File: src/rtl/stack_pkg.sv
// -----------------------------------------------------------------------------
// stack_pkg
// Shared definitions for the LIFO stack: default geometry, the per-edge
// action encoding and the action decode helper.
// -----------------------------------------------------------------------------
package stack_pkg;

    localparam int unsigned STACK_WIDTH = 8;
    localparam int unsigned STACK_DEPTH = 16;

    // One action per falling edge. PUSH_FULL / POP_EMPTY are the illegal
    // requests: they leave sp and the array alone and only raise a flag.
    typedef enum logic [2:0] {
        HOLD,
        PUSH,
        POP,
        REPLACE,
        PUSH_FULL,
        POP_EMPTY
    } stack_op_e;

    // push+pop on an empty stack has no top to replace, so it becomes a push.
    function automatic stack_op_e stack_decode(
        input logic push,
        input logic pop,
        input logic full,
        input logic empty
    );
        stack_op_e op;
        unique case ({push, pop})
            2'b10:   op = full  ? PUSH_FULL : PUSH;
            2'b01:   op = empty ? POP_EMPTY : POP;
            2'b11:   op = empty ? PUSH      : REPLACE;
            default: op = HOLD;
        endcase
        return op;
    endfunction

endpackage

File: src/rtl/stack_storage.sv
// -----------------------------------------------------------------------------
// stack_storage
// Generic storage array: one synchronous write port clocked on the falling
// edge of nclk, one asynchronous (combinational) read port. Contents are not
// reset.
//
// Ports:
//   nclk     in   clock, writes on the falling edge
//   we       in   write enable
//   wr_addr  in   write address
//   wr_data  in   write data
//   rd_addr  in   read address
//   rd_data  out  word at rd_addr, zero latency
// -----------------------------------------------------------------------------
module stack_storage #(
    parameter  int unsigned WIDTH = 8,
    parameter  int unsigned DEPTH = 16,
    localparam int unsigned AW    = $clog2(DEPTH)
) (
    input  logic             nclk,
    input  logic             we,
    input  logic [AW-1:0]    wr_addr,
    input  logic [WIDTH-1:0] wr_data,
    input  logic [AW-1:0]    rd_addr,
    output logic [WIDTH-1:0] rd_data
);

    logic [WIDTH-1:0] mem [DEPTH];

    always_ff @(negedge nclk) begin
        if (we) begin
            mem[wr_addr] <= wr_data;
        end
    end

    assign rd_data = mem[rd_addr];

endmodule

File: src/rtl/stack_memory.sv
// -----------------------------------------------------------------------------
// stack_memory
// Parametrised LIFO stack for CALL/RET and PUSH/POP. State advances on the
// falling edge of nclk; status and top-of-stack are combinational.
//
// Optional feature macro: STACK_ERR_EN
//   defined   -> overflow/underflow sticky flags and err_clr exist
//   undefined -> those ports and registers are absent; illegal requests are
//                silently ignored
//
// Ports:
//   nclk       in   clock, state updates on the falling edge
//   nrst       in   asynchronous active-low reset
//   push       in   push request
//   pop        in   pop request (push+pop = replace top)
//   data_in    in   word to push / replacement value
//   top        out  top-of-stack word, 0 when empty
//   count      out  number of valid entries, 0..DEPTH
//   empty      out  count == 0
//   full       out  count == DEPTH
//   err_clr    in   clear both error flags            (STACK_ERR_EN only)
//   overflow   out  sticky push-when-full flag        (STACK_ERR_EN only)
//   underflow  out  sticky pop-when-empty flag        (STACK_ERR_EN only)
// -----------------------------------------------------------------------------
module stack_memory
    import stack_pkg::*;
#(
    parameter  int unsigned WIDTH = STACK_WIDTH,
    parameter  int unsigned DEPTH = STACK_DEPTH,
    localparam int unsigned AW    = $clog2(DEPTH)
) (
    input  logic             nclk,
    input  logic             nrst,
    input  logic             push,
    input  logic             pop,
    input  logic [WIDTH-1:0] data_in,
    output logic [WIDTH-1:0] top,
    output logic [AW:0]      count,
    output logic             empty,
    output logic             full
`ifdef STACK_ERR_EN
    ,
    input  logic             err_clr,
    output logic             overflow,
    output logic             underflow
`endif
);

    logic [AW:0]      sp;
    stack_op_e        op;
    logic             we;
    logic [AW-1:0]    wr_addr;
    logic [AW-1:0]    rd_addr;
    logic [WIDTH-1:0] rd_data;

    assign count   = sp;
    assign empty   = (sp == '0);
    assign full    = (sp == (AW+1)'(DEPTH));
    // Wraps to DEPTH-1 when empty; top is forced to 0 in that case.
    assign rd_addr = AW'(sp - 1'b1);
    assign top     = empty ? '0 : rd_data;

    always_comb begin
        op = stack_decode(push, pop, full, empty);
    end

    // A request arriving while reset is held must not touch the array either.
    always_comb begin
        we      = 1'b0;
        wr_addr = sp[AW-1:0];
        unique case (op)
            PUSH:    we = nrst;
            REPLACE: begin
                we      = nrst;
                wr_addr = rd_addr;
            end
            default: ;
        endcase
    end

    always_ff @(negedge nclk or negedge nrst) begin
        if (!nrst) begin
            sp <= '0;
        end else begin
            unique case (op)
                PUSH:    sp <= sp + 1'b1;
                POP:     sp <= sp - 1'b1;
                default: ;
            endcase
        end
    end

`ifdef STACK_ERR_EN
    // err_clr wins over a flag being set on the same edge.
    always_ff @(negedge nclk or negedge nrst) begin
        if (!nrst) begin
            overflow  <= 1'b0;
            underflow <= 1'b0;
        end else if (err_clr) begin
            overflow  <= 1'b0;
            underflow <= 1'b0;
        end else begin
            if (op == PUSH_FULL) overflow  <= 1'b1;
            if (op == POP_EMPTY) underflow <= 1'b1;
        end
    end
`endif

    stack_storage #(
        .WIDTH (WIDTH),
        .DEPTH (DEPTH)
    ) u_storage (
        .nclk    (nclk),
        .we      (we),
        .wr_addr (wr_addr),
        .wr_data (data_in),
        .rd_addr (rd_addr),
        .rd_data (rd_data)
    );

endmodule

File: config.mk
export PLATFORM = ihp-sg13g2
export DESIGN_NAME = stack_memory
export DESIGN_NICKNAME = d
export VERILOG_FILES = /design/src/rtl/stack_pkg.sv /design/src/rtl/stack_storage.sv /design/src/rtl/stack_memory.sv
export SDC_FILE = /design/constraint.sdc
export NUM_CORES = 1
export LEC_CHECK = 0
export BUFFER_PORTS_ARGS = -buffer_cell sg13g2_buf_2
export CAP_MARGIN = 0
export CORE_MARGIN = 24
export CORE_UTILIZATION = 61
export DETAILED_ROUTE_END_ITERATION = 8
export GPL_ROUTABILITY_DRIVEN = 1
export HOLD_SLACK_MARGIN = 0.12
export PLACE_DENSITY_LB_ADDON = 0.1
export SLEW_MARGIN = 10
export SYNTH_ARGS = -nofsm -noshare
export SYNTH_HDL_FRONTEND = slang
export SYNTH_HIERARCHICAL = 1
export SYNTH_SLANG_ARGS = --single-unit
File: constraint.sdc
create_clock -name nclk -period 2 [get_ports nclk]
set_input_delay 0.2 -clock nclk [delete_from_list [all_inputs] [get_ports nclk]]
set_output_delay 0.2 -clock nclk [all_outputs]
set_load 0.01 [all_outputs]
==> key figures, run 1 <==
STA
  • Unrepaired setup endpoints after global routing: true
  • Layout Skew: 0.0372 ns
  • Pins over their fanout limit: 1
  • Slew Limit Fails: 0
  • Slew headroom: 91.6%
  • Final Hold Slack: 0.317 ns
  • Final worst slack: -1.01 ns
  • Final setup fails: 124
  • Final Hold Fails: 0
  • Worst-Margin Slew: 0.211 ns

Layout
  • Finished Cell Area: 0.0169 mm2
  • Layout cell share with drive strength beyond 1: 22.6%
  • Fin cells: 882
  • FILL cells: 450
  • Antenna cell count: 0
  • Layout Nets: 891
  • Syn-to-layout area delta: 42.0%

Clock network
  • Root Buffer: buf_8
  • Clock Sinks: 133
  • Clk buf depth: 3
  • CTS tree: built
  • Clk pin slew, worst setup/hold paths: 0.03 ns
  • CTS buffer count: 49
  • Worst skew pair latency: 0.42 ns
  • H-tree levels: 5

Floorplan
  • Die Wd: 188 um
  • Starting Density: 62.8%
  • Floorplan row count: 36
  • Number of I/O pins: 27
  • Tap Count: 0
  • DIE AREA: 0.0352 mm2
  • Core ar.: 0.0189 mm2
  • DIE HEIGHT: 188 um

Pwr
  • Pwr dens: 901 mW/mm2
  • Switching Power: 4.31 mW
  • Internal power: 10.9 mW
  • Overall Power: 15.2 mW
  • Leakage: 316 nW
  • Seq pwr share: 37.0%
  • Clock share of power: 27.9%
  • Logic pwr share: 35.1%
  • Worst VDD drop: 0.00673 V
  • Sw Share: 28.3%

Logic synthesis
  • Ys Warns: 4
  • Leading area contributor after synthesis: dfrbpq_1
  • Top-area cell type share of the netlist area: 54.8%
  • Most frequent cell after synthesis: dfrbpq_1
  • Main synth FF type: dfrbpq_1
  • Yosys reg bits: 133
  • Mean Syn Cell Area: 25.6 um2
  • Post-Synthesis Cells: 464
  • Sequential-to-total area share from yosys stat: 54.8%
  • Post-synth top cells: dfrbpq_1, mux2_1, mux4_1, buf_1, nor2_1
  • Post-Syn Area: 0.0119 mm2
  • Synth top area cells: dfrbpq_1, mux2_1, mux4_1
  • Library cells used by synthesis: 30

Global routing
  • Largest net degree at the start of global routing: 17
  • Initial antenna violation count: 0
  • Vias in the first global route: 5475
  • Global-route wire length before repair: 43000 um
  • GRT Total Usage: 10.9%
  • GRT overflow: 0

Placed design
  • Pre-CTS setup slack: -0.503 ns
  • GP Congestion: 0.488
  • Hpwl dp: 15000 um
  • Cell total after placement: 670
  • Port bufs: 26
  • Area after DPL: 0.0137 mm2

Route
  • Via Count: 5808
  • DRC Markers: 0
  • Initial DRC Count: 661
  • Vias per cell: 6.59
  • WL final: 32100 um
  • Routed WL per cell: 36.4 um
  • Drt first pass iters: 5
  • Remaining antenna violation count: 0

Critical path
  • WP data required: 1.80 ns
  • Crit start category: flop
  • CP Capture Type: primary output
  • CP arrival: 2.81 ns
  • CP Max Fanout: 8
  • Crit Path Class: reg -> out

Status
  • Failing checks: fanout limit, setup timing
  • Status: finished, violations left

Job
  • Max-cap violation count: 0

Hold path
  • Hold Crit Class: reg -> reg
==> final timing paths <==
path / startpoint / to / slack, ns / depth (start not counted)
min reg2reg: u_storage/mem[6][4] / u_storage/mem[6][4] / 0.32 / 1
max: count[2] / top[5] / -1.01 / 12
min: u_storage/mem[6][4] / u_storage/mem[6][4] / 0.32 / 1
max in group asynchronous: nrst / count[1] / 0.80 / 2
max reg2reg: count[2] / u_storage/mem[2][2] / 0.09 / 15
min in group asynchronous: nrst / count[2] / 1.17 / 2
==> cell usage in the layout, fill, tap and decap left out <==
cell type,Yosys,layout
nor2_2,0,10
and2_1,10,8
buf_8,11,80
nand2b_2,0,2
a21oi_2,0,1
nor3_2,4,9
inv_2,0,1
a22oi_1,18,18
dfrbpq_2,0,4
nor4_2,1,2
nand3_1,4,4
tiehi,1,128
mux2_2,8,10
nand2_1,14,10
dfrbpq_1,133,129
a221oi_1,1,1
buf_1,20,54
buf_16,0,24
or3_1,1,1
nand2b_1,6,4
a21o_1,2,2
nand2_2,1,5
nand3b_1,2,2
nor2_1,19,9
and2_2,0,2
xor2_1,1,1
nor2b_2,0,2
xnor2_1,3,3
mux4_1,32,32
a21oi_1,4,3
o21ai_1,6,6
nor2b_1,5,3
mux2_1,125,123
buf_4,12,7
inv_1,7,142
buf_2,7,40
==> power by group through the flow <==
stage	clock network (mW)	logic, mW	registers (mW)
floorplan	0.288	2.83	5.42
global placement	0.288	3.90	5.50
detailed placement	0.288	3.95	5.55
CTS	4.02	4.58	5.54
global route	4.46	5.53	5.68
finish	4.24	5.33	5.63
==> state kept, by name (all words and copies together) (netlist names) <==
signal / cells
u_storage/mem: 128
count: 5
==> cell families after synthesis <==
logic type	synth area share (%)
muxes	30.7
buffers and inverters	5.72
and+or+nand+nor	5.54
xor gates and xnor gates	0.488
AOI/OAI and AO/OA	2.74
DFF	54.8
other	0.0610
==> stage by stage <==
step,utilization [%],TNS (ns)
final,89.1,-14.43
after global routing,89.1,-18.28
after CTS,87.2,-7.56
after detailed placement,72.5,-57.54
after global placement,72.5,-53.81
after floorplan,-,-35.20
==> worst max-delay path: stages, from the launching register on <==
cell and delay (ns):
dfrbpq_2 0.19, buf_2 0.09, o21ai_1 0.07, nand2b_1 0.16
buf_8 0.12, buf_16 0.09, buf_16 0.08, buf_1 0.09
mux4_1 0.13, a22oi_1 0.14, nand2_1 0.09, and2_1 0.09
buf_2 0.09
==> final cells by class <==
cell class	count	area [um2]	share of cell area [%]
clock buffer	49	1500	8.91
clock inverter	138	751	4.45
inverter	5	29.0	0.172
multi-input combinational	273	4820	28.5
sequential	133	6520	38.6
tie	128	929	5.50
timing repair buffer	156	2330	13.8
==> layer usage <==
metal | vias to the layer above | GRT usage, % | wire length, um
Metal3 | 397 | 14.6 | 11800
Metal1 | 2535 | - | -
Metal2 | 2861 | 29.4 | 16900
Metal4 | 15 | 1.35 | 3360
Metal5 | - | 0 | 77
==> repair_timing <==
item | 4_1_cts | 5_1_grt
pin swaps | 25 | 31
endpoints found under the setup margin | 129 | 141
resized for setup | 51 | 40
setup buffers | 22 | 8
hold buffers | 0 | 0
Power figures use the tool's default switching activity.
==> inputs of run 2 (changes only) <==
- PLACE_DENSITY: not set -> 0.79
- PLACE_DENSITY_LB_ADDON: 0.1 -> not set
==> run 2 against run 1 <==
The run still ends with fanout limit, setup timing unresolved. Clock power about the same. Sequential share of layout area down 0.091 points. Critical path depth down 3. Clock-buffer cell count unchanged. Worst hold slack worse by 0.0014 ns. Clock skew up 0.0087 ns. Worst setup slack better by 0.12 ns. Non-clock buffer count unchanged. Final cell count unchanged. Design area up 0.24%. Critical endpoint is now top[3].
==> key figures, run 2 (synthesis gave the netlist of run 1 again) <==
Floorplan
  • Starting Density: 62.8% (unchanged)
  • Tap Count: 0 (unchanged)
  • DIE HEIGHT: 188 um (unchanged)
  • Number of I/O pins: 27 (unchanged)
  • Die Wd: 188 um (unchanged)
  • Floorplan row count: 36 (unchanged)
  • Core ar.: 0.0189 mm2 (unchanged)
  • DIE AREA: 0.0352 mm2 (unchanged)

Global routing
  • GRT Total Usage: 11.5% (+0.58 points)
  • Initial antenna violation count: 0 (unchanged)
  • Global-route wire length before repair: 45400 um (+5.7%)
  • GRT overflow: 0 (unchanged)
  • Vias in the first global route: 5606 (+2.4%)
  • Largest net degree at the start of global routing: 17 (unchanged)

Pwr
  • Pwr dens: 879 mW/mm2 (-2.4%)
  • Worst VDD drop: 0.00993 V (+48%)
  • Leakage: 320 nW (+1.5%)

STA
  • Slew Limit Fails: 0 (unchanged)
  • Unrepaired setup endpoints after global routing: true
  • Final setup fails: 141 (+14%)
  • Total negative setup slack: -20.05 ns (-5.62 ns)
  • Pins over their fanout limit: 1 (unchanged)
  • Final worst slack: -0.893 ns (+0.119 ns)
  • Final Hold Fails: 0 (unchanged)
  • Final Hold Slack: 0.316 ns (-0.00136 ns)
  • Worst-Margin Slew: 0.231 ns (+0.0204 ns)
  • Slew headroom: 90.8% (-0.81 points)
  • Layout Skew: 0.0459 ns (+0.00872 ns)

Placed design
  • Hpwl dp: 15800 um (+5.0%)
  • GP Congestion: 0.495 (+1.4%)
  • Port bufs: 26 (unchanged)

Layout
  • Most frequent cells in the layout: inv_1, dfrbpq_1, tiehi
  • Layout Nets: 891 (unchanged)
  • Layout cell share with drive strength beyond 1: 23.1% (+0.57 points)
  • FILL cells: 430 (-4.4%)
  • Max FFs per register: 128 (unchanged)
  • Register with the most flip-flops: u_storage/mem
  • Syn-to-layout area delta: 42.3%
  • Antenna cell count: 0 (unchanged)
  • Most common cell after layout, fill and taps aside: inv_1

Route
  • Remaining antenna violation count: 0 (unchanged)
  • Initial DRC Count: 462 (-30%)
  • Drt first pass iters: 5 (unchanged)
  • Via Count: 5695 (-1.9%)
  • Routed WL per cell: 36.1 um (-0.74%)
  • Vias per cell: 6.46 (-1.9%)
  • WL final: 31900 um (-0.74%)
  • DRC Markers: 0 (unchanged)

Critical path
  • CP startpoint: count[2]
  • FF-to-FF setup slack: 0.10 ns (about the same)
  • WP depth: 9 (-3)
  • CP bufs+invs: 3 (-3)
  • Top cell by count, worst path: buf_2
  • CP Capture Type: primary output
  • Worst Reg-to-Reg Cells: 14 (-1)
  • Cell family with most CP delay: simple AND/OR/NAND/NOR gates
  • CP arrival: 2.69 ns (-0.12 ns)
  • Worst setup path end: top[3]
  • Crit start category: flop
  • Worst R2R Start: count[2]
  • CP max-delay cell: mux4_1
  • R2r endpoint: u_storage/mem[4][3]
  • CP Max Fanout: 6 (-2)
  • Crit Path Class: reg -> out
  • Max incr delay on CP: 0.25 ns (+0.06 ns)
  • WP data required: 1.80 ns (about the same)
  • Crit path cell chain: nor3_2 > nand2b_2 > buf_2 > buf_8 > mux4_1 > a22oi_1 > nand2_1 > and2_1 > buf_2

Clock network
  • Hold_buf cts: 0 (unchanged)
  • Clk pin slew, worst setup/hold paths: 0.03 ns (about the same)
  • Root Buffer: buf_8
  • Clock Sinks: 133 (unchanged)
  • Worst skew pair latency: 0.42 ns (about the same)
  • H-tree levels: 5 (unchanged)
  • Clk buf depth: 3 (unchanged)
  • CTS buffer count: 49 (unchanged)
  • CTS tree: built

Job
  • Max-cap violation count: 0 (unchanged)

Status
  • Status: finished, violations left
  • Failing checks: fanout limit, setup timing

Hold path
  • Hold Crit Class: reg -> reg
[run 2: cell count changes in the layout (fill, tap and decap cells not counted)]
cell / delta
and2_1: +2
and2_2: -2
nand2b_1: -2
inv_1: -1
inv_4: +1
buf_1: -6
buf_4: +3
buf_16: +1
buf_2: +4
nand2_1: +2
buf_8: -2
nand2b_2: +2
nand2_2: -2
[run 2: layout make-up]
class | count | area, um2 | area share (%)
clock buffers | 49 | 1500 | 8.89
clock inverters | 138 | 751 | 4.44
inverters | 5 | 34.5 | 0.204
multi-input cells | 273 | 4820 | 28.5
flip-flops and latches | 133 | 6520 | 38.5
tie cells | 128 | 929 | 5.49
repair buffers | 156 | 2360 | 14.0
[run 2: worst min-delay path by stage]
| stage | startpoint | end | cells past startpoint |
|---|---|---|---|
| after floorplan | u_storage/mem[3][0] | u_storage/mem[3][0] | 1 |
| after global placement | u_storage/mem[11][3] | u_storage/mem[11][3] | 1 |
| after detailed placement | u_storage/mem[3][2] | u_storage/mem[3][2] | 1 |
| after CTS | u_storage/mem[2][6] | u_storage/mem[2][6] | 1 |
| after global routing | u_storage/mem[2][6] | u_storage/mem[2][6] | 1 |
| final | u_storage/mem[2][6] | u_storage/mem[2][6] | 1 |
[run 2: per-stage QoR]
step                      setup slack (ns)  std cells  utilization [%]  instance area, um2  total power [mW]
final                               -0.893        882             89.3               16900              14.9
after CTS                           -0.810        869             87.1               16500              14.1
after detailed placement            -0.574        670             72.0               13600              9.75
after global placement              -0.516        670             72.0               13600              9.64
after global routing                -0.981        882             89.3               16900              15.4
after floorplan                     -0.310        591                -               12900              8.54
[run 2: power by group]
group	switching [mW]	internal, mW
clock network	1.66	2.59
registers	0.504	5.13
logic	2.01	2.98
total	4.17	10.7
[run 2: repair_timing]
item	4_1_cts	5_1_grt
setup buffers	15	17
pin swaps	23	31
endpoints found under the setup margin	142	143
gates resized for setup	64	51
[run 2: per-layer routing]
layer,track usage (%),routed length [um],up-vias
Metal1,-,-,2534
Metal3,15.3,11800,384
Metal5,0,86,-
Metal2,31.1,16700,2766
Metal4,1.52,3220,11
==> inputs of run 3 (changes only) <==
- SKIP_CTS_REPAIR_TIMING: not set -> 1
==> run 3 against run 2 <==
The run still ends with fanout limit, setup timing unresolved. First-iteration DRC count decreased by 7.6%. Utilization down 3.4 points. Worst setup slack worse by 0.021 ns. Register-to-register slack gained 0.02 ns. Routed wire length down 10%. Clock-buffer cell count stayed put. Global-route usage down 1.6 points. Sequential power hardly changed. Critical path type unchanged. Clock power decreased by 2%. Largest power group unchanged.
==> key figures, run 3 (synthesis gave the netlist of run 1 again) <==
Layout
  • Most common cell after layout, fill and taps aside: inv_1
  • Finished Cell Area: 0.0163 mm2 (-3.8%)
  • Syn-to-layout area delta: 36.8%
  • Most frequent cells in the layout: inv_1, dfrbpq_1, tiehi
  • Layout cell share with drive strength beyond 1: 20.3% (-2.8 points)
  • Antenna cell count: 0 (unchanged)
  • Register with the most flip-flops: u_storage/mem
  • Post-layout util: 85.9% (-3.4 points)
  • FILL cells: 503 (+17%)
  • Layout Nets: 875 (-1.8%)
  • Max FFs per register: 128 (unchanged)

Critical path
  • Cell family with most CP delay: buffers and inverters
  • Worst Reg-to-Reg Cells: 14 (unchanged)
  • CP max-delay cell: dfrbpq_2
  • CP Capture Type: primary output
  • CP Max Fanout: 4 (-2)
  • CP bufs+invs: 5 (+2)
  • CP arrival: 2.71 ns (+0.02 ns)
  • FF-to-FF setup slack: 0.12 ns (+0.02 ns)
  • Crit Path Class: reg -> out
  • R2r endpoint: u_storage/mem[5][7]
  • Crit start category: flop
  • Top cell by count, worst path: buf_2
  • Max incr delay on CP: 0.20 ns (-0.05 ns)
  • Crit path cell chain: nor3_2 > buf_2 > xnor2_1 > buf_2 > buf_1 > nor2b_2 > buf_8 > a22oi_1 > nand2_1 > and2_1 > buf_2
  • WP depth: 11 (+2)
  • WP data required: 1.80 ns (about the same)
  • Worst R2R Start: count[1]

STA
  • Slew Limit Fails: 0 (unchanged)
  • Layout Skew: 0.0455 ns (-0.000412 ns)
  • Unrepaired setup endpoints after global routing: true
  • Slew headroom: 91.4% (+0.58 points)
  • Final Hold Fails: 0 (unchanged)
  • Total negative setup slack: -19.13 ns (+0.920 ns)
  • Final worst slack: -0.914 ns (-0.0205 ns)
  • Pins over their fanout limit: 1 (unchanged)
  • Worst-Margin Slew: 0.216 ns (-0.0146 ns)
  • Final setup fails: 140 (-0.71%)

Global routing
  • GRT busiest layer: Metal2
  • Grt Metal4 use: 0.373% (-1.1 points)
  • Largest net degree at the start of global routing: 17 (unchanged)
  • Vias in the first global route: 5241 (-6.5%)
  • Metal2 usage: 26.7% (-4.4 points)
  • Global-route wire length before repair: 39600 um (-13%)
  • GRT overflow: 0 (unchanged)
  • Initial antenna violation count: 0 (unchanged)
  • GRT Total Usage: 9.85% (-1.6 points)
  • Metal3 usage: 13.8% (-1.5 points)

Clock network
  • H-tree levels: 5 (unchanged)
  • Worst skew pair latency: 0.41 ns (about the same)
  • CTS buffer count: 49 (unchanged)
  • Clock Sinks: 133 (unchanged)
  • Root Buffer: buf_8
  • CTS tree: built
  • Clk pin slew, worst setup/hold paths: 0.02 ns (about the same)
  • Clk buf depth: 3 (unchanged)

Route
  • Routed WL per cell: 33.0 um (-8.6%)
  • WL final: 28600 um (-10%)
  • Metal4 WL: 2000 um (-38%)
  • Via Count: 5271 (-7.4%)
  • Drt first pass iters: 4 (-1)
  • DRC Markers: 0 (unchanged)
  • Initial DRC Count: 427 (-7.6%)
  • Vias per cell: 6.09 (-5.7%)
  • Wire length on Metal2: 15600 um (-6.8%)
  • Remaining antenna violation count: 0 (unchanged)
  • Routed wire length on Metal3: 11000 um (-7.3%)

Placed design
  • Area after DPL: 0.0136 mm2 (unchanged)
  • Pre-CTS setup slack: -0.574 ns (unchanged)
  • GP Congestion: 0.495 (unchanged)
  • Hpwl dp: 15800 um (unchanged)
  • Port bufs: 26 (unchanged)

Hold path
  • Hold wc startpoint: u_storage/mem[3][0]
  • Hold Crit Class: reg -> reg
  • Hold Path End: u_storage/mem[3][0]
  • Hold path depth: 1 (unchanged)

Floorplan
  • DIE HEIGHT: 188 um (unchanged)
  • Die Wd: 188 um (unchanged)
  • DIE AREA: 0.0352 mm2 (unchanged)
  • Core ar.: 0.0189 mm2 (unchanged)
  • Starting Density: 62.8% (unchanged)
  • Tap Count: 0 (unchanged)
  • Floorplan row count: 36 (unchanged)
  • Number of I/O pins: 27 (unchanged)

Pwr
  • Worst VDD drop: 0.0189 V (+90%)
  • Overall Power: 14.3 mW (-4.0%)
  • Leakage: 336 nW (+4.7%)
  • Pwr dens: 878 mW/mm2 (-0.17%)

Status
  • Status: finished, violations left
  • Failing checks: fanout limit, setup timing

Job
  • Max-cap violation count: 0 (unchanged)
==> run 3: per-layer routing <==
layer	vias to the layer above	part of all wire, %
Metal1	2497	-
Metal4	5	7.0
Metal5	-	0.10
Metal3	269	38
Metal2	2500	55
==> run 3: worst max-delay path by stage <==
| stage | start | slack, ns | to |
|---|---|---|---|
| floorplan | count[0] | -0.31 | top[1] |
| CTS | count[0] | -0.92 | top[6] |
| global placement | push | -0.52 | u_storage/mem[8][7] |
| global route | count[2] | -1.00 | top[3] |
| detailed placement | push | -0.57 | u_storage/mem[0][5] |
| finish | count[0] | -0.91 | top[3] |
==> run 3: cell type report <==
class | count | area [um2] | share of cell area [%]
clock buffers | 49 | 1500 | 9.24
inverters | 5 | 29.0 | 0.178
tie cells | 128 | 929 | 5.71
clock inverters | 138 | 751 | 4.62
repair buffers | 140 | 1740 | 10.7
flip-flops and latches | 133 | 6520 | 40.1
multi-input cells | 273 | 4800 | 29.5
==> run 3: stage by stage <==
step | hold slack (ns) | cells
floorplan | 0.298 | 591
global placement | 0.308 | 670
detailed placement | 0.310 | 670
CTS | 0.317 | 855
global route | 0.324 | 866
finish | 0.316 | 866
==> run 3: power breakdown <==
| part | switching [mW] | internal, mW |
|---|---|---|
| sequential | 0.464 | 5.13 |
| combinational | 1.85 | 2.67 |
| clock | 1.57 | 2.59 |
